--- config.mk ---
export PLATFORM = asap7
export DESIGN_NAME = div_ctrl_flat
export DESIGN_NICKNAME = d
export VERILOG_FILES = /design/src/rtl/div_ctrl_pkg.sv /design/src/rtl/div_ctrl_if.sv /design/src/rtl/div_ctrl_phase.sv /design/src/rtl/div_ctrl.sv /design/src/flat_wrapper.sv
export SDC_FILE = /design/constraint.sdc
export NUM_CORES = 1
export LEC_CHECK = 0
export BUFFER_PORTS_ARGS = -buffer_cell BUFx2_ASAP7_75t_R
export CAP_MARGIN = 30
export CORE_MARGIN = 2
export CORE_UTILIZATION = 58
export CORNER = BC
export DETAILED_ROUTE_END_ITERATION = 8
export MAX_ROUTING_LAYER = M5
export PLACE_DENSITY = 0.79
export SLEW_MARGIN = 20
export SYNTH_ARGS = -nofsm -noshare
export SYNTH_HDL_FRONTEND = slang
export SYNTH_SLANG_ARGS = --single-unit
--- constraint.sdc ---
# times in ps, capacitances in fF
create_clock -name clk_i -period 300 [get_ports clk_i]
set_clock_uncertainty 20 [all_clocks]
set_input_delay 15 -clock clk_i [delete_from_list [all_inputs] [get_ports clk_i]]
set_output_delay 15 -clock clk_i [all_outputs]
set_load 1 [all_outputs]
--- src/rtl/div_ctrl_pkg.sv ---
// Shared types and ratio legality check for the programmable clock divider.
// Optional feature: define DIV_CTRL_ODD_EN to allow odd ratios >= 3.
package div_ctrl_pkg;

    typedef enum logic [1:0] {
        ST_IDLE = 2'd0,
        ST_RUN  = 2'd1,
        ST_STOP = 2'd2
    } state_t;

    localparam int unsigned MIN_DIV = 2;

    function automatic logic div_legal(input logic [31:0] d);
        logic ok;
        ok = (d >= MIN_DIV);
`ifdef DIV_CTRL_ODD_EN
        ok = ok;
`else
        ok = ok && !d[0];
`endif
        return ok;
    endfunction

endpackage

--- src/rtl/div_ctrl_if.sv ---
// Ratio-configuration handshake between the register file and div_ctrl.
interface div_ctrl_if #(
    parameter int CNT_W = 8
) ();
    logic             cfg_valid_i;
    logic [CNT_W-1:0] cfg_div_i;
    logic             cfg_ready_o;
    logic             cfg_err_o;

    modport master (
        output cfg_valid_i,
        output cfg_div_i,
        input  cfg_ready_o,
        input  cfg_err_o
    );

    modport slave (
        input  cfg_valid_i,
        input  cfg_div_i,
        output cfg_ready_o,
        output cfg_err_o
    );
endinterface

--- src/rtl/div_ctrl_phase.sv ---
// Phase counter for the divided clock: registered clk_o/stb_o, period boundary flag.
module div_ctrl_phase #(
    parameter int CNT_W = 8
) (
    input  logic             clk_i,
    input  logic             rst_i,
    input  logic             load,
    input  logic             run,
    input  logic [CNT_W-1:0] div,
    output logic             clk_o,
    output logic             stb_o,
    output logic             boundary
);

    logic [CNT_W-1:0] cnt;
    logic [CNT_W-1:0] cnt_nxt;
    logic [CNT_W-1:0] half;
    logic             act;

    assign cnt_nxt  = cnt + CNT_W'(1);
    assign half     = div >> 1;
    assign boundary = act && (cnt == div - CNT_W'(1));

    // A new period always starts high, independent of the ratio in effect.
    always_ff @(posedge clk_i) begin
        if (rst_i) begin
            cnt   <= '0;
            clk_o <= 1'b0;
            stb_o <= 1'b0;
            act   <= 1'b0;
        end else if (load || (run && boundary)) begin
            cnt   <= '0;
            clk_o <= 1'b1;
            stb_o <= 1'b1;
            act   <= 1'b1;
        end else if (run && act) begin
            cnt   <= cnt_nxt;
            clk_o <= (cnt_nxt < half);
            stb_o <= 1'b0;
        end else begin
            cnt   <= '0;
            clk_o <= 1'b0;
            stb_o <= 1'b0;
            act   <= 1'b0;
        end
    end

endmodule

--- src/rtl/div_ctrl.sv ---
// Programmable clock divider controller: run/stop FSM, ratio handshake, boundary-aligned ratio changes.
// Odd ratios are accepted only when DIV_CTRL_ODD_EN is defined.
import div_ctrl_pkg::*;

module div_ctrl #(
    parameter int CNT_W       = 8,
    parameter int DEFAULT_DIV = 4
) (
    input  logic             clk_i,
    input  logic             rst_i,
    input  logic             en_i,
    div_ctrl_if.slave        cfg,
    output logic             clk_o,
    output logic             stb_o,
    output logic             busy_o,
    output logic [CNT_W-1:0] div_o
);

    state_t           state;
    logic             ready_q;
    logic             err_q;
    logic             pend_q;
    logic [CNT_W-1:0] pend_div;
    logic             boundary;
    logic             xfer;
    logic             legal;
    logic             to_idle;
    logic             ph_load;
    logic             ph_run;

    assign xfer    = cfg.cfg_valid_i && ready_q;
    assign legal   = div_legal(32'(cfg.cfg_div_i));
    assign to_idle = (state != ST_IDLE) && boundary && !en_i;
    assign ph_load = (state == ST_IDLE) && en_i;
    assign ph_run  = (state != ST_IDLE) && !to_idle;

    assign cfg.cfg_ready_o = ready_q;
    assign cfg.cfg_err_o   = err_q;
    assign busy_o          = !ready_q;

    always_ff @(posedge clk_i) begin
        if (rst_i) begin
            state    <= ST_IDLE;
            div_o    <= CNT_W'(DEFAULT_DIV);
            pend_q   <= 1'b0;
            pend_div <= '0;
            ready_q  <= 1'b1;
            err_q    <= 1'b0;
        end else begin
            err_q <= xfer && !legal;

            case (state)
                ST_IDLE: if (en_i) state <= ST_RUN;
                ST_RUN:  if (!en_i) state <= boundary ? ST_IDLE : ST_STOP;
                ST_STOP: if (boundary) state <= en_i ? ST_RUN : ST_IDLE;
                default: state <= ST_IDLE;
            endcase

            // Ready comes back one cycle after the new ratio becomes visible on div_o.
            if (pend_q && ((state == ST_IDLE) || boundary)) begin
                div_o  <= pend_div;
                pend_q <= 1'b0;
            end else if (!pend_q && !ready_q) begin
                ready_q <= 1'b1;
            end

            if (xfer && legal) begin
                ready_q <= 1'b0;
                if (state == ST_IDLE) begin
                    div_o <= cfg.cfg_div_i;
                end else begin
                    pend_q   <= 1'b1;
                    pend_div <= cfg.cfg_div_i;
                end
            end
        end
    end

    div_ctrl_phase #(
        .CNT_W (CNT_W)
    ) u_phase (
        .clk_i    (clk_i),
        .rst_i    (rst_i),
        .load     (ph_load),
        .run      (ph_run),
        .div      (div_o),
        .clk_o    (clk_o),
        .stb_o    (stb_o),
        .boundary (boundary)
    );

endmodule

--- src/flat_wrapper.sv ---
// flat-port wrapper written by rule: the top's interface ports become plain ports
module div_ctrl_flat 
#(
    parameter int CNT_W       = 8,
    parameter int DEFAULT_DIV = 4
)
  (clk_i, rst_i, en_i, clk_o, stb_o, busy_o, div_o, cfg_cfg_valid_i, cfg_cfg_div_i, cfg_cfg_ready_o, cfg_cfg_err_o);
  div_ctrl_if #(.CNT_W(CNT_W)) cfg_i ();
  input  logic clk_i;
  input  logic rst_i;
  input  logic en_i;
  output logic clk_o;
  output logic stb_o;
  output logic busy_o;
  output logic [CNT_W-1:0] div_o;
  input wire logic [$bits(cfg_i.cfg_valid_i)-1:0] cfg_cfg_valid_i;
  input wire logic [$bits(cfg_i.cfg_div_i)-1:0] cfg_cfg_div_i;
  output wire logic [$bits(cfg_i.cfg_ready_o)-1:0] cfg_cfg_ready_o;
  output wire logic [$bits(cfg_i.cfg_err_o)-1:0] cfg_cfg_err_o;
  assign cfg_i.cfg_valid_i = cfg_cfg_valid_i;
  assign cfg_i.cfg_div_i = cfg_cfg_div_i;
  assign cfg_cfg_ready_o = cfg_i.cfg_ready_o;
  assign cfg_cfg_err_o = cfg_i.cfg_err_o;
  div_ctrl #(.CNT_W(CNT_W), .DEFAULT_DIV(DEFAULT_DIV)) u_core (.clk_i(clk_i), .rst_i(rst_i), .en_i(en_i), .cfg(cfg_i), .clk_o(clk_o), .stb_o(stb_o), .busy_o(busy_o), .div_o(div_o));
endmodule
--- asap7_excerpts/config.mk ---
# Some lines of asap7/config.mk
# The design's config.mk overrides what is set with ?=.
export DONT_USE_CELLS          = *x1p*_ASAP7* *xp*_ASAP7*
export DONT_USE_CELLS          += SDF* ICG*
export PLACE_DENSITY ?= 0.60
export MIN_ROUTING_LAYER       ?= M2
export MIN_CLK_ROUTING_LAYER   ?= M4
export MAX_ROUTING_LAYER       ?= M7
--- asap7_excerpts/tech.lef ---
# Some lines of asap7/lef/asap7_tech_1x_201209.lef
LAYER M1
  TYPE ROUTING ;
  DIRECTION VERTICAL ;
  PITCH 0.036 ;
  WIDTH 0.018 ;
END M1
LAYER M2
  TYPE ROUTING ;
  DIRECTION HORIZONTAL ;
  WIDTH 0.018 ;
  PITCH 0.045 0.036 ;
END M2
LAYER M3
  TYPE ROUTING ;
  DIRECTION VERTICAL ;
  PITCH 0.036 ;
  WIDTH 0.018 ;
END M3
LAYER M4
  TYPE ROUTING ;
  DIRECTION HORIZONTAL ;
  PITCH 0.048 ;
  WIDTH 0.024 ;
END M4
LAYER M5
  TYPE ROUTING ;
  DIRECTION VERTICAL ;
  PITCH 0.048 ;
  WIDTH 0.024 ;
END M5
LAYER M6
  TYPE ROUTING ;
  DIRECTION HORIZONTAL ;
  PITCH 0.064 ;
  WIDTH 0.032 ;
END M6
LAYER M7
  TYPE ROUTING ;
  DIRECTION VERTICAL ;
  PITCH 0.064 ;
  WIDTH 0.032 ;
  TYPE ROUTING ;
  DIRECTION VERTICAL ;
END M7
# Some lines of asap7/lef/asap7sc7p5t_28_R_1x_220121a.lef
SITE asap7sc7p5t
  CLASS CORE ;
  SIZE 0.054 BY 0.270 ;
END asap7sc7p5t
--- asap7_excerpts/setRC.tcl ---
# Some lines of asap7/setRC.tcl
# Resistance in kohm and capacitance in fF, per um of wire. Final timing uses extracted values instead.
set_layer_rc -layer M2 -resistance 4.62311E-02 -capacitance 1.84542E-01
set_layer_rc -layer M3 -resistance 3.63251E-02 -capacitance 1.53955E-01
set_layer_rc -layer M4 -resistance 2.03083E-02 -capacitance 1.89434E-01
set_layer_rc -layer M5 -resistance 1.93005E-02 -capacitance 1.71593E-01
set_layer_rc -layer M6 -resistance 1.18619E-02 -capacitance 1.76146E-01
set_layer_rc -layer M7 -resistance 1.25311E-02 -capacitance 1.47030E-01
set_wire_rc -signal -resistance 3.23151E-02 -capacitance 1.73323E-01
set_wire_rc -clock -resistance 5.13971E-02 -capacitance 1.44549E-01
--- asap7_excerpts/cells.lib ---
/* Excerpt of the cell library that the flow read, with its values unchanged. Cells: for some kinds
   of gate, the type with the most total area after synthesis (run 1). It also covers part of the
   worst setup path after synthesis (run 1). Delay tables are given for some arcs of that path, cut
   to the rows and columns near its slews and loads. Where several tables fit an arc's edges, the
   slowest sets its delay; tables that set no delay on this path are left out. All files have the
   units and conditions of the first. Everything else is left out. */
/* asap7/lib/NLDM/asap7sc7p5t_AO_RVT_FF_nldm_211120.lib.gz */
library (asap7sc7p5t_AO_RVT_FF_nldm_211120) {
  delay_model : table_lookup;
  capacitive_load_unit (1,ff);
  leakage_power_unit : "1pW";
  time_unit : "1ps";
  voltage_unit : "1V";
  nom_temperature : 0;
  nom_voltage : 0.77;
  operating_conditions (PVT_0P77V_0C) {
    process : 1;
    temperature : 0;
    voltage : 0.77;
  }
  lu_table_template (delay_template_7x7_x1) {
    variable_1 : input_net_transition;
    variable_2 : total_output_net_capacitance;
  }
  cell (AO21x2_ASAP7_75t_R) {
    area : 0.10206;
    pin (Y) {
      direction : output;
      function : "(A1 * A2) + (B)";
      max_capacitance : 92.16;
      timing () {
        related_pin : "A1";
        timing_sense : positive_unate;
        timing_type : combinational;
        cell_rise (delay_template_7x7_x1) {
          index_1 ("20, 40, 80");
          index_2 ("1.44, 2.88");
          values ( \
            "17.6515, 20.1772", \
            "20.2086, 22.7785", \
            "23.8018, 26.4612" \
          );
        }
      }
    }
    pin (A1) {
      direction : input;
      capacitance : 0.619635;
    }
    pin (A2) {
      direction : input;
      capacitance : 0.635558;
    }
    pin (B) {
      direction : input;
      capacitance : 0.635811;
    }
  }
}
/* asap7/lib/NLDM/asap7sc7p5t_INVBUF_RVT_FF_nldm_220122.lib.gz */
library (asap7sc7p5t_INVBUF_RVT_FF_nldm_211120) {
  lu_table_template (delay_template_7x7_x1) {
    variable_1 : input_net_transition;
    variable_2 : total_output_net_capacitance;
  }
  cell (BUFx6f_ASAP7_75t_R) {
    area : 0.1458;
    pin (Y) {
      direction : output;
      function : "A";
      max_capacitance : 184.32;
      timing () {
        related_pin : "A";
        timing_sense : positive_unate;
        timing_type : combinational;
        cell_fall (delay_template_7x7_x1) {
          index_1 ("10, 20");
          index_2 ("5.76, 11.52");
          values ( \
            "14.9841, 17.745", \
            "18.0847, 20.795" \
          );
        }
      }
    }
    pin (A) {
      direction : input;
      capacitance : 1.33316;
    }
  }
}
/* asap7/lib/NLDM/asap7sc7p5t_OA_RVT_FF_nldm_211120.lib.gz */
library (asap7sc7p5t_OA_RVT_FF_nldm_211120) {
  cell (OA211x2_ASAP7_75t_R) {
    area : 0.11664;
    leakage_power () {
      value : 109.87;
    }
    pin (Y) {
      direction : output;
      function : "(A1 * B * C) + (A2 * B * C)";
      max_capacitance : 92.16;
    }
    pin (A1) {
      direction : input;
      capacitance : 0.541166;
    }
    pin (A2) {
      direction : input;
      capacitance : 0.570419;
    }
    pin (B) {
      direction : input;
      capacitance : 0.437017;
    }
    pin (C) {
      direction : input;
      capacitance : 0.447261;
    }
  }
}
/* asap7/lib/NLDM/asap7sc7p5t_SIMPLE_RVT_FF_nldm_211120.lib.gz */
library (asap7sc7p5t_SIMPLE_RVT_FF_nldm_250407) {
  lu_table_template (delay_template_7x7) {
    variable_1 : input_net_transition;
    variable_2 : total_output_net_capacitance;
  }
  cell (AND2x2_ASAP7_75t_R) {
    area : 0.08748;
    cell_leakage_power : 91.3895;
    leakage_power () {
      value : 91.3895;
    }
    pin (Y) {
      direction : output;
      function : "(A * B)";
      max_capacitance : 92.16;
    }
    pin (A) {
      direction : input;
      capacitance : 0.565527;
    }
    pin (B) {
      direction : input;
      capacitance : 0.577011;
    }
  }
  cell (AND5x2_ASAP7_75t_R) {
    area : 0.2916;
    pin (Y) {
      direction : output;
      function : "(A * B * C * D * E)";
      max_capacitance : 368.64;
      timing () {
        related_pin : "D";
        timing_sense : positive_unate;
        timing_type : combinational;
        cell_rise (delay_template_7x7) {
          index_1 ("5, 10, 20, 40");
          index_2 ("5.76, 11.52");
          values ( \
            "35.7028, 44.7814", \
            "36.7205, 45.7916", \
            "38.3119, 47.3859", \
            "40.7251, 49.857" \
          );
        }
      }
    }
    pin (A) {
      direction : input;
      capacitance : 1.08663;
    }
    pin (B) {
      direction : input;
      capacitance : 1.0386;
    }
    pin (C) {
      direction : input;
      capacitance : 1.07039;
    }
    pin (D) {
      direction : input;
      capacitance : 1.03709;
    }
    pin (E) {
      direction : input;
      capacitance : 1.02537;
    }
  }
  cell (NAND2x1_ASAP7_75t_R) {
    area : 0.08748;
    cell_leakage_power : 73.0228;
    leakage_power () {
      value : 73.0228;
    }
    pin (Y) {
      direction : output;
      function : "(!A) + (!B)";
      max_capacitance : 46.08;
    }
    pin (A) {
      direction : input;
      capacitance : 1.07898;
    }
    pin (B) {
      direction : input;
      capacitance : 1.08055;
    }
  }
  cell (NAND3x2_ASAP7_75t_R) {
    area : 0.2916;
    pin (Y) {
      direction : output;
      function : "(!A) + (!B) + (!C)";
      max_capacitance : 92.16;
      timing () {
        related_pin : "A";
        timing_sense : negative_unate;
        timing_type : combinational;
        cell_rise (delay_template_7x7) {
          index_1 ("10, 20");
          index_2 ("2.88, 5.76");
          values ( \
            "11.1313, 15.2641", \
            "14.1875, 18.5609" \
          );
        }
      }
    }
    pin (A) {
      direction : input;
      capacitance : 2.8911;
    }
    pin (B) {
      direction : input;
      capacitance : 2.82094;
    }
    pin (C) {
      direction : input;
      capacitance : 2.6173;
    }
  }
  cell (OR3x1_ASAP7_75t_R) {
    area : 0.08748;
    pin (Y) {
      direction : output;
      function : "(A) + (B) + (C)";
      max_capacitance : 46.08;
      timing () {
        related_pin : "B";
        timing_sense : positive_unate;
        timing_type : combinational;
        cell_fall (delay_template_7x7) {
          index_1 ("10, 20, 40");
          index_2 ("0.72, 1.44, 2.88");
          values ( \
            "20.2748, 22.8326, 27.0857", \
            "22.4748, 25.0305, 29.2927", \
            "25.9875, 28.6273, 33.0291" \
          );
        }
      }
    }
    pin (A) {
      direction : input;
      capacitance : 0.653695;
    }
    pin (B) {
      direction : input;
      capacitance : 0.613187;
    }
    pin (C) {
      direction : input;
      capacitance : 0.646268;
    }
  }
  cell (XNOR2x2_ASAP7_75t_R) {
    area : 0.16038;
    pin (Y) {
      direction : output;
      function : "(A * B) + (!A * !B)";
      max_capacitance : 92.16;
      timing () {
        related_pin : "A";
        timing_sense : negative_unate;
        timing_type : combinational;
        when : "!B";
        cell_fall (delay_template_7x7) {
          index_1 ("10, 20, 40");
          index_2 ("1.44, 2.88");
          values ( \
            "25.8455, 28.4222", \
            "28.2334, 30.7988", \
            "31.4746, 34.0404" \
          );
        }
      }
    }
    pin (A) {
      direction : input;
      capacitance : 1.08224;
    }
    pin (B) {
      direction : input;
      capacitance : 1.01434;
    }
  }
}
/* asap7/lib/NLDM/asap7sc7p5t_SEQ_RVT_FF_nldm_220123.lib */
library (asap7sc7p5t_SEQ_RVT_FF_nldm_220123) {
  lu_table_template (delay_template_7x7) {
    variable_1 : input_net_transition;
    variable_2 : total_output_net_capacitance;
  }
  cell (DFFHQNx1_ASAP7_75t_R) {
    area : 0.2916;
    leakage_power () {
      value : 150.698;
    }
    pin (QN) {
      direction : output;
      function : "IQN";
      max_capacitance : 46.08;
      timing () {
        related_pin : "CLK";
        timing_sense : non_unate;
        timing_type : rising_edge;
        cell_rise (delay_template_7x7) {
          index_1 ("5, 10, 20");
          index_2 ("0.72, 1.44");
          values ( \
            "33.7549, 37.0862", \
            "35.3278, 38.6193", \
            "37.8917, 41.225" \
          );
        }
      }
    }
    pin (CLK) {
      direction : input;
      capacitance : 0.52201;
    }
    pin (D) {
      direction : input;
      capacitance : 0.62135;
    }
    ff (IQN,IQNN) {
      clocked_on : "CLK";
      next_state : "!D";
    }
  }
}
== The excerpt's cells in the synthesized netlist (run 1) ==
{| class="wikitable"
|+ Instances and area
! cell type !! number !! total area (um2)
|-
| DFFHQNx1 || 32 || 9.331
|-
| OA211x2 || 18 || 2.100
|-
| NAND2x1 || 20 || 1.750
|-
| AND2x2 || 15 || 1.312
|-
| XNOR2x2 || 8 || 1.283
|-
| AO21x2 || 6 || 0.612
|-
| OR3x1 || 6 || 0.525
|-
| AND5x2 || 1 || 0.292
|-
| BUFx6f || 2 || 0.292
|-
| NAND3x2 || 1 || 0.292
|-
| types not in the excerpt (29) || 104 || 10.527
|-
| total || 213 || 28.314
|}

== Worst setup path after synthesis (run 1), arc by arc ==
OpenSTA, ideal clock, no wires.

* Path kind: flip-flop to flip-flop
* Clock arrival at the launching flip-flop: 0.0 ps

{| class="wikitable"
|+ Arc by arc
! cell type !! arc !! edge in and out !! input slew (ps) !! fanout !! load capacitance (fF) !! arc delay (ps)
|-
| DFFHQNx1 || CLK to QN || rise to rise || 0.0 || 1 || 1.33 || 35.1
|-
| BUFx6f || A to Y || rise to rise || 16.7 || 9 || 7.42 || 17.0
|-
| AND5x2 || D to Y || rise to rise || 11.0 || 5 || 4.36 || 34.7
|-
| XNOR2x2 || A to Y || rise to fall || 21.2 || 2 || 2.01 || 29.4
|-
| OR3x1 || B to Y || fall to fall || 10.1 || 1 || 0.56 || 19.7
|-
| OR5x1 || E to Y || fall to fall || 8.1 || 1 || 1.33 || 34.7
|-
| BUFx6f || A to Y || fall to fall || 14.7 || 10 || 8.06 || 17.5
|-
| NAND3x2 || A to Y || fall to rise || 10.4 || 6 || 3.72 || 12.5
|-
| AO21x2 || A1 to Y || rise to rise || 25.3 || 1 || 0.62 || 16.9
|}

* Data arrival time: 217.5 ps
* Required time: 265.0 ps
* Path slack: 47.5 ps

==> flow_metrics.tcl, run 1 <==
set metrics [dict create \
    hpwlAfterDp_um 380 \
    syn_inst 213 \
    final_common_cell "BUFx2" \
    synth_top_cell_by_area "DFFHQNx1" \
    synth_fa_ha_area_frac 0 \
    worstMarginPinSlew_ps 100 \
    post-route-cell-area_um2 34.0 \
    critPathRequiredTime_ps 312 \
    setup-tns-final_ps 0 \
    globalRouteOverflowTotal 0 \
    clock_sinks 32 \
    synth.avg_cell_area_um2 0.133 \
    rsz0062_at_grt "no" \
    post_drt_wl_per_cell_um 1.67 \
    ctsResizeCount 0 \
    drive_gt1_frac 0.528 \
    power_frac_seq 0.434 \
    drv_cap 0 \
    grt_pass1_wl_um 892 \
    syn_area_um2 28.3 \
    synth_xor_area_frac 0.0793 \
    grt_pass1_vias 2032 \
    ios 25 \
    ys_async_sr_fraction 0 \
    setup_viol_count_final 0 \
    cts_tree "done" \
    syn_nets 225 \
    fin_crit_ps 274 \
    drc 0 \
    wl_um 529 \
    total_power_w 0.000400 \
    fin_crit_sh 0.915 \
    synth-simple-area-share 0.289 \
    grt_max_degree 25 \
    end_kind "flop" \
    avgViaCountPerCell 6.62 \
    dieArea_um2 121 \
    ys_ff_latch 32 \
    pwr-share-comb 0.181 \
    status "complete, no violations" \
    swShare 0.251 \
    cts_inserted_buffers 5 \
    place_ws_ps 25.5 \
    fin_cells 317 \
    track_usage 0.0720 \
    ys_seq_area_frac 0.330 \
    power.internal_w 0.000299 \
    nNetsFinal 278 \
    timing.final.ws_setup_ps 25.6 \
    vdd_drop_max_v 0.00260 \
    fmax_ghz 3.64 \
    drtPass1Iterations 4 \
    rows 25 \
    ys_warn_count 1 \
    port_buffers 24 \
    hold_class "in2reg" \
    cts_root_buf "BUFx2" \
    crit_type "reg2reg" \
    slew_viol_final 0 \
    start_kind "flop" \
    area_delta_synth_final_pct 20.2 \
    synth_comb_area_leader "simple AND/OR/NAND/NOR gates" \
    clk_latency_ps 39 \
    drtAntennaViolNets 0 \
    hold_viol 0 \
    start_util 0.607 \
    first_iter_violations 87 \
    synth_cell_types 39 \
    arrival_ps 287 \
    mostFrequentLayoutCells "59 x BUFx2, 32 x DFFHQNx1, 20 x INVx1, 20 x NAND2x1, 18 x OA211x2" \
    synth_compound_area_frac 0.223 \
    power_density_nw_per_um2 11700 \
    gp_congestion 0.579 \
    n_antenna_cell 0 \
    placed_cell_area_um2 30.7 \
    nFillCells 243 \
    synth_ff_type "DFFHQNx1" \
    placedCellCount 279 \
    slew_headroom 0.686 \
    synth.top_cell.area_share 0.330 \
    p_leak_nw 22.5 \
    die-height_um 11.0 \
    vias 2098 \
    cts_max_path_buffers 2 \
    p_sw_w 0.000100 \
    clkPwrFrac 0.385 \
    h-tree-depth 2 \
    synth_area_leaders "DFFHQNx1 33%, OA211x2 7.4%, NAND2x1 6.2%" \
    crit_fanout 10 \
    core_um2 46.7 \
    post-cts-setup-buffers 0 \
    clk_pin_slew_ps 25 \
    dieWidth_um 11.0 \
]
routing by layer:
layer,wire length (um),up-vias,track usage
M1,-,856,-
M2,202,1125,0.112
M3,265,95,0.112
M4,44,22,0.0249
M5,16,0,0.0196
M6,0,0,-
M7,0,-,-
sequential cells by signal (all words and copies together), names as in the netlist:
name	count
u_core.pend_div	8
u_core.cfg.cfg_ready_o	1
u_core.state	2
u_core.u_phase.clk_o	1
u_core.cfg.cfg_err_o	1
u_core.u_phase.cnt	8
u_core.u_phase.stb_o	1
u_core.div_o	8
u_core.u_phase.act	1
u_core.pend_q	1
final timing paths:
kind                                                 startpoint                              end  cells past startpoint  slack (ps)
worst max-delay path                 u_core.div_o[0]$_SDFF_PP0_       u_core.div_o[7]$_SDFF_PP0_                      6          26
worst min-delay path                            cfg_cfg_valid_i  u_core.cfg.cfg_err_o$_SDFF_PP0_                      5         0.5
worst max register to register       u_core.div_o[0]$_SDFF_PP0_       u_core.div_o[7]$_SDFF_PP0_                      6          26
worst min register to register  u_core.pend_div[0]$_SDFFE_PP0P_  u_core.pend_div[0]$_SDFFE_PP0P_                      2          22
cell families after synthesis:
family	Yosys count
AND/OR/NAND/NOR	81
AO/OA/AOI/OAI	51
flip-flops	32
XOR/XNOR	14
buffers and inverters	35
power groups by stage:
stage / registers [W] / logic [W] / clock network (W)
finish: 0.000173 / 0.0000723 / 0.000154
floorplan: 0.000179 / 0.0000533 / 0
global route: 0.000174 / 0.0000755 / 0.000158
global placement: 0.000180 / 0.0000638 / 0
CTS: 0.000173 / 0.0000717 / 0.000153
detailed placement: 0.000180 / 0.0000638 / 0
area by class of cell:
class	instances	area, um2	share of cell area
multi-input cells	146	16.7	0.492
flip-flops and latches	32	9.33	0.274
repair buffers	60	4.46	0.131
well taps	50	1.46	0.0428
clock buffers	7	1.04	0.0304
inverters	21	0.933	0.0274
clock inverters	1	0.0729	0.00214
through the flow:
stage	utilization	hold slack [ps]
2_1_floorplan	-	-10.3
3_3_place_gp	0.659	7.61
3_5_place_dp	0.659	8.38
4_1_cts	0.728	0.0562
5_1_grt	0.729	0.0265
6_report	0.729	0.466
critical path, stage by stage (launching register included):
cell	delay, ps
DFFHQNx1	59
AND5x2	36
XNOR2x2	30
OR3x1	20
OR5x1	57
NAND3x2	25
AO21x2	18
Yosys cell counts (2+ instances only):
cell,count
NAND2x1,20
OA21x2,2
BUFx6f,2
AO21x2,6
XNOR2x2,8
OA22x2,2
DFFHQNx1,32
AO211x2,2
NOR2x1,4
AND2x2,15
AND4x2,4
AND4x1,3
OR4x1,3
AOI21x1,3
BUFx3,3
OR3x1,6
BUFx2,8
NAND3x1,2
AND5x1,6
OA211x2,18
OR2x2,5
XOR2x2,6
AO221x1,2
AND3x1,7
INVx1,20
AOI211x1,4
AO21x1,8
what timing repair did:
item,CTS,global route
setup endpoints to repair,0,0
hold endpoints to repair,22,1
hold buffers,29,1
No activity file was read; power rests on OpenSTA's default activity.
==> run 2, diff against run 1 <==
--- a/config.mk
+++ b/config.mk
@@ -13,6 +13,7 @@
 export DETAILED_ROUTE_END_ITERATION = 8
 export MAX_ROUTING_LAYER = M5
 export PLACE_DENSITY = 0.79
+export RECOVER_POWER = 50
 export SLEW_MARGIN = 20
 export SYNTH_ARGS = -nofsm -noshare
 export SYNTH_HDL_FRONTEND = slang
==> run 2 against run 1 <==
Effect of this change: sequential share of layout area about the same; cell count unchanged; non-clock buffer count unchanged; power about the same; die area unchanged; sequential power about the same; critical path type unchanged; critical path depth unchanged; clock-buffer cell count unchanged; via count unchanged; first-iteration DRC count unchanged.
==> flow_metrics.tcl, run 2 (synthesis results as in run 1) <==
set metrics [dict create \
    end_kind "flop" \
    hold_class "in2reg" \
    cts_root_buf "BUFx2" \
    wl_um 529 \
    dieWidth_um 11.0 \
    mostFrequentLayoutCells "62 x BUFx2, 32 x DFFHQNx1, 20 x INVx1, 20 x NAND2x1, 18 x OA211x2" \
    largestRegisters "u_core.div_o: 8 flops, u_core.pend_div: 8 flops, u_core.u_phase.cnt: 8 flops" \
    nNetsFinal 278 \
    n_antenna_cell 0 \
    gp_congestion 0.579 \
    drc 0 \
    clock_sinks 32 \
    port_buffers 24 \
    cts_inserted_buffers 5 \
    rr_worst_depth 6 \
    hold_viol 0 \
    start_util 0.607 \
    fin_crit_ps 274 \
    timing.final.ws_setup_ps 25.6 \
    grt_pass1_vias 2032 \
    placedCellCount 279 \
    drtPass1Iterations 4 \
    clk_pin_slew_ps 25 \
    avgViaCountPerCell 6.62 \
    clk_latency_ps 39 \
    first_iter_violations 87 \
    nFillCells 244 \
    track_usage 0.0720 \
    place_ws_ps 25.5 \
    cts_max_path_buffers 2 \
    drive_gt1_frac 0.528 \
    power_density_nw_per_um2 11700 \
    total_power_w 0.000399 \
    rows 25 \
    setup-tns-final_ps 0 \
    worst_hold_slack_ps 0.460 \
    vdd_drop_max_v 0.00259 \
    ctsResizeCount 0 \
    slew_headroom 0.686 \
    fin_cells 317 \
    multi_input_comb_area_um2 16.7 \
    fin_crit_sh 0.915 \
    register_area_um2 9.33 \
    ios 25 \
    max_stage_delay_ps 59 \
    arrival_ps 287 \
    core_um2 46.7 \
    crit_chain "AND5x2 -> XNOR2x2 -> OR3x1 -> OR5x1 -> NAND3x2 -> AO21x2" \
    setup_viol_count_final 0 \
    p_leak_nw 22.4 \
    h-tree-depth 2 \
    worstMarginPinSlew_ps 100 \
    start_kind "flop" \
    drv_cap 0 \
    rsz0062_at_grt "no" \
    dieArea_um2 121 \
    holdPathStages 5 \
    cts_tree "done" \
    hpwlAfterDp_um 380 \
    cpMaxStageDelayCell "DFFHQNx1" \
    area_delta_synth_final_pct 20.0 \
    crit_type "reg2reg" \
    slew_viol_final 0 \
    post_drt_wl_per_cell_um 1.67 \
    globalRouteOverflowTotal 0 \
    die-height_um 11.0 \
    crit_fanout 10 \
    fmax_ghz 3.64 \
    grt_max_degree 25 \
    grt_pass1_wl_um 892 \
    status "complete, no violations" \
    critPathRequiredTime_ps 312 \
    vias 2098 \
    final_common_cell "BUFx2" \
    drtAntennaViolNets 0 \
]
run 2: cell count changes in the layout (fill, tap and decap cells not counted):
cell,delta
BUFx3,-3
BUFx2,+3
run 2: timing repair:
| item | CTS | global route |
|---|---|---|
| endpoints found under the hold margin | 22 | 1 |
| hold buffers | 29 | 1 |
| setup buffers | 0 | 0 |
run 2: cell type report:
cell class	instances	area share
well taps	50	0.0429
clock inverters	1	0.00215
clock buffers	7	0.0305
repair buffers	60	0.130
inverters	21	0.0275
flip-flops and latches	32	0.275
multi-input cells	146	0.492
run 2: critical path, delay by kind of cell (launching register included):
family / cells / cell delay (ps)
AO/OA/AOI/OAI: 1 / 18
XOR/XNOR: 1 / 30
flip-flops: 1 / 59
AND/OR/NAND/NOR: 4 / 139
run 2: routing by layer:
layer / part of all wire / global-route usage / wire length, um / vias up
M4: 0.083 / 0.0249 / 44 / 22
M1: - / - / - / 856
M6: 0 / - / 0 / 0
M5: 0.030 / 0.0196 / 16 / 0
M7: 0 / - / 0 / -
M3: 0.50 / 0.112 / 265 / 95
M2: 0.38 / 0.112 / 202 / 1125
run 2: path summary, 6_finish.rpt:
kind	start	end	slack, ps
setup reg to reg	u_core.div_o[0]$_SDFF_PP0_	u_core.div_o[7]$_SDFF_PP0_	26
setup / recovery	u_core.div_o[0]$_SDFF_PP0_	u_core.div_o[7]$_SDFF_PP0_	26
hold / removal	cfg_cfg_valid_i	u_core.cfg.cfg_err_o$_SDFF_PP0_	0.5
hold reg to reg	u_core.pend_div[0]$_SDFFE_PP0P_	u_core.pend_div[0]$_SDFFE_PP0P_	22
run 2: power by group:
part | internal, W | switching, W
Clock | 0.0000909 | 0.0000629
Combinational | 0.0000400 | 0.0000321
Sequential | 0.000168 | 0.00000541
run 2: per-stage QoR:
stage          area, um2   util
2_1_floorplan       28.3      -
3_3_place_gp        30.7  0.659
3_5_place_dp        30.7  0.659
4_1_cts             34.0  0.728
5_1_grt             34.0  0.728
6_report            34.0  0.728
==> run 3, diff against run 2 <==
--- a/config.mk
+++ b/config.mk
@@ -5,16 +5,18 @@
 export SDC_FILE = /design/constraint.sdc
 export NUM_CORES = 1
 export LEC_CHECK = 0
+export ABC_AREA = 1
 export BUFFER_PORTS_ARGS = -buffer_cell BUFx2_ASAP7_75t_R
 export CAP_MARGIN = 30
+export CELL_PAD_IN_SITES_DETAIL_PLACEMENT = 1
+export CELL_PAD_IN_SITES_GLOBAL_PLACEMENT = 1
 export CORE_MARGIN = 2
-export CORE_UTILIZATION = 58
+export CORE_UTILIZATION = 47
 export CORNER = BC
 export DETAILED_ROUTE_END_ITERATION = 8
 export MAX_ROUTING_LAYER = M5
-export PLACE_DENSITY = 0.79
+export PLACE_DENSITY = 0.8
 export RECOVER_POWER = 50
-export SLEW_MARGIN = 20
 export SYNTH_ARGS = -nofsm -noshare
 export SYNTH_HDL_FRONTEND = slang
 export SYNTH_SLANG_ARGS = --single-unit
==> run 3 against run 2 <==
Effect of this change: synthesized cell count increased by 11%; first-iteration DRC count decreased by 52%; critical endpoint is now u_core.u_phase.act$_SDFFE_PP0P_; critical path type unchanged; setup slack got worse by 8.9 ps; non-clock buffer count decreased by 3; sequential power increased by 4%; hold slack improved by 2.0 ps; flip-flop and latch count unchanged; fmax decreased by 3.1%; critical path depth increased by 2; wire length increased by 14%; final area increased by 4.4%; global-route usage decreased by 0.49 points.
==> flow_metrics.tcl, run 3 <==
set metrics [dict create \
    status "complete, no violations" \
    drive_gt1_frac 0.410 \
    ys_async_sr_fraction 0 \
    drtAntennaViolNets 0 \
    critPathRequiredTime_ps 308 \
    drv_cap 0 \
    clkPwrFrac 0.271 \
    ys_seq_area_frac 0.311 \
    arrival_ps 291 \
    synth_ff_type "DFFHQNx1" \
    syn_nets 249 \
    drc 0 \
    track_usage 0.0670 \
    rrSetupSlack_ps 17 \
    hold_class "in2reg" \
    fin_crit_ps 283 \
    crit_family "simple AND/OR/NAND/NOR gates" \
    ys_warn_count 1 \
    ys_top_cells_by_count "32 x DFFHQNx1, 31 x NAND2x1, 28 x INVx1" \
    worst_hold_slack_ps 2.45 \
    synth_cell_types 32 \
    cts_inserted_buffers 5 \
    gp_congestion 0.633 \
    grt_pass1_vias 2042 \
    vias 2040 \
    ctsResizeCount 0 \
    power_frac_seq 0.452 \
    p_leak_nw 22.3 \
    cts_tree "done" \
    slew_viol_final 0 \
    swShare 0.316 \
    ios 25 \
    core_um2 62.2 \
    fin_util 0.571 \
    post-cts-setup-buffers 0 \
    synth_fa_ha_area_frac 0.00437 \
    final_common_cell "BUFx2" \
    crit_type "reg2reg" \
    fin_crit_sh 0.944 \
    mostFrequentLayoutCells "59 x BUFx2, 32 x INVx1, 32 x DFFHQNx1, 31 x NAND2x1, 20 x NOR2x1" \
    total_power_w 0.000399 \
    n_antenna_cell 0 \
    post_drt_wl_per_cell_um 1.74 \
    rsz0062_at_grt "no" \
    worstMarginPinSlew_ps 102 \
    vdd_drop_max_v 0.00295 \
    avgViaCountPerCell 5.86 \
    area_delta_synth_final_pct 18.2 \
    syn_inst 237 \
    pwr-share-comb 0.276 \
    synth.avg_cell_area_um2 0.127 \
    post-route-cell-area_um2 35.5 \
    drtPass1Iterations 2 \
    hpwlAfterDp_um 455 \
    slew_headroom 0.682 \
    dieArea_um2 144 \
    setup_viol_count_final 0 \
    synth_compound_area_frac 0.207 \
    cts_max_path_buffers 2 \
    synth.top_cell.area_share 0.311 \
    power_density_nw_per_um2 11200 \
    grt_pass1_wl_um 975 \
    wl_um 604 \
    syn_area_um2 30.0 \
    synth_comb_area_leader "simple AND/OR/NAND/NOR gates" \
    clock_sinks 32 \
    die-height_um 12.0 \
    synth.most_common_cell "DFFHQNx1" \
    rr_worst_depth 8 \
    setup-tns-final_ps 0 \
    hold_viol 0 \
    holdPathStages 6 \
    clk_pin_slew_ps 22 \
    ys_ff_latch 32 \
    synth_area_leaders "DFFHQNx1 31%, NAND2x1 9.0%, OAI21x1 7.4%" \
    synth_top_cell_by_area "DFFHQNx1" \
    crit_chain "NAND3x2 -> NOR2x2 -> AOI21x1 -> NOR2x1 -> XOR2x2 -> NOR3x1 -> OR4x1 -> NAND2x1" \
    clk_latency_ps 38 \
    fmax_ghz 3.53 \
    crit_fanout 8 \
    p_sw_w 0.000126 \
    largestRegisters "u_core.div_o: 8 flops, u_core.pend_div: 8 flops, u_core.u_phase.cnt: 8 flops" \
    max_stage_delay_ps 64 \
    start_util 0.483 \
    globalRouteOverflowTotal 0 \
    grt_max_degree 21 \
    crit_buf_inv 0 \
    rows 29 \
    nNetsFinal 301 \
    dieWidth_um 12.0 \
    placed_cell_area_um2 32.7 \
    power.internal_w 0.000273 \
    port_buffers 24 \
    first_iter_violations 42 \
    cp_num_cells 8 \
    synth_xor_area_frac 0.0534 \
    h-tree-depth 2 \
    end_kind "flop" \
    cpMaxStageDelayCell "DFFHQNx1" \
    synth-simple-area-share 0.334 \
    cts_root_buf "BUFx2" \
    start_kind "flop" \
]
-- run 3: changes by cell type after synthesis, moves of 9 or more --
cell / previous run / this run
AND2x2: 15 / 4
OA211x2: 18 / 8
NAND2x1: 20 / 31
NOR2x1: 4 / 20
NOR2x2: 0 / 9
OAI21x1: 1 / 19
-- run 3: worst register-to-register path: cells and delay by family (launching register included) --
family / cells / stage delay, ps
DFF: 1 / 64
and+or+nand+nor: 6 / 147
xor gates and xnor gates: 1 / 26
AOI/OAI and AO/OA: 1 / 17
-- run 3: final timing paths --
kind	startpoint	endpoint
worst max-delay path	u_core.div_o[1]$_SDFF_PP0_	u_core.u_phase.act$_SDFFE_PP0P_
worst min-delay path	cfg_cfg_div_i[0]	u_core.cfg.cfg_err_o$_SDFF_PP0_
worst max register to register	u_core.div_o[1]$_SDFF_PP0_	u_core.u_phase.act$_SDFFE_PP0P_
worst min register to register	u_core.pend_div[0]$_SDFFE_PP0P_	u_core.pend_div[0]$_SDFFE_PP0P_
-- run 3: metrics by stage --
step           instances  setup WS (ps)
3_3_place_gp         311           27.4
2_1_floorplan        237           44.0
4_1_cts              345           19.1
6_report             348           16.8
3_5_place_dp         311           21.9
5_1_grt              348           9.42
-- run 3: logic make-up after synthesis --
| kind of cell | after synthesis |
|---|---|
| buffers and inverters | 45 |
| adders and majority gates | 1 |
| AOI/OAI and AO/OA | 55 |
| and+or+nand+nor | 94 |
| DFF | 32 |
| xor gates and xnor gates | 10 |
-- run 3: what timing repair did --
item / CTS / global route
endpoints found under the hold margin: 30 / 3
setup endpoints to repair: 0 / 0
hold buffers: 26 / 3
-- run 3: cell type report --
class,count,area (um2)
Fill cell,481,26.7
Multi-Input combinational cell,160,18.0
Sequential cell,32,9.33
Timing Repair Buffer,57,4.27
Tap cell,58,1.69
Inverter,33,1.47
Clock buffer,7,0.671
Clock inverter,1,0.0729
-- run 3: power by group through the flow --
stage | combinational, W | clock (W) | sequential, W
after floorplan | 0.0000922 | 0 | 0.000182
after CTS | 0.000110 | 0.000109 | 0.000181
after detailed placement | 0.000102 | 0 | 0.000187
after global placement | 0.000102 | 0 | 0.000187
final | 0.000110 | 0.000108 | 0.000180
after global routing | 0.000115 | 0.000114 | 0.000181
-- run 3: metal layers --
metal  GRT usage  wire length, um  up-vias
M6             -                0        0
M2        0.0962              225     1081
M1             -                -      860
M5        0.0205               22        0
M3         0.112              315       80
M4        0.0202               41       19
M7             -                0        -
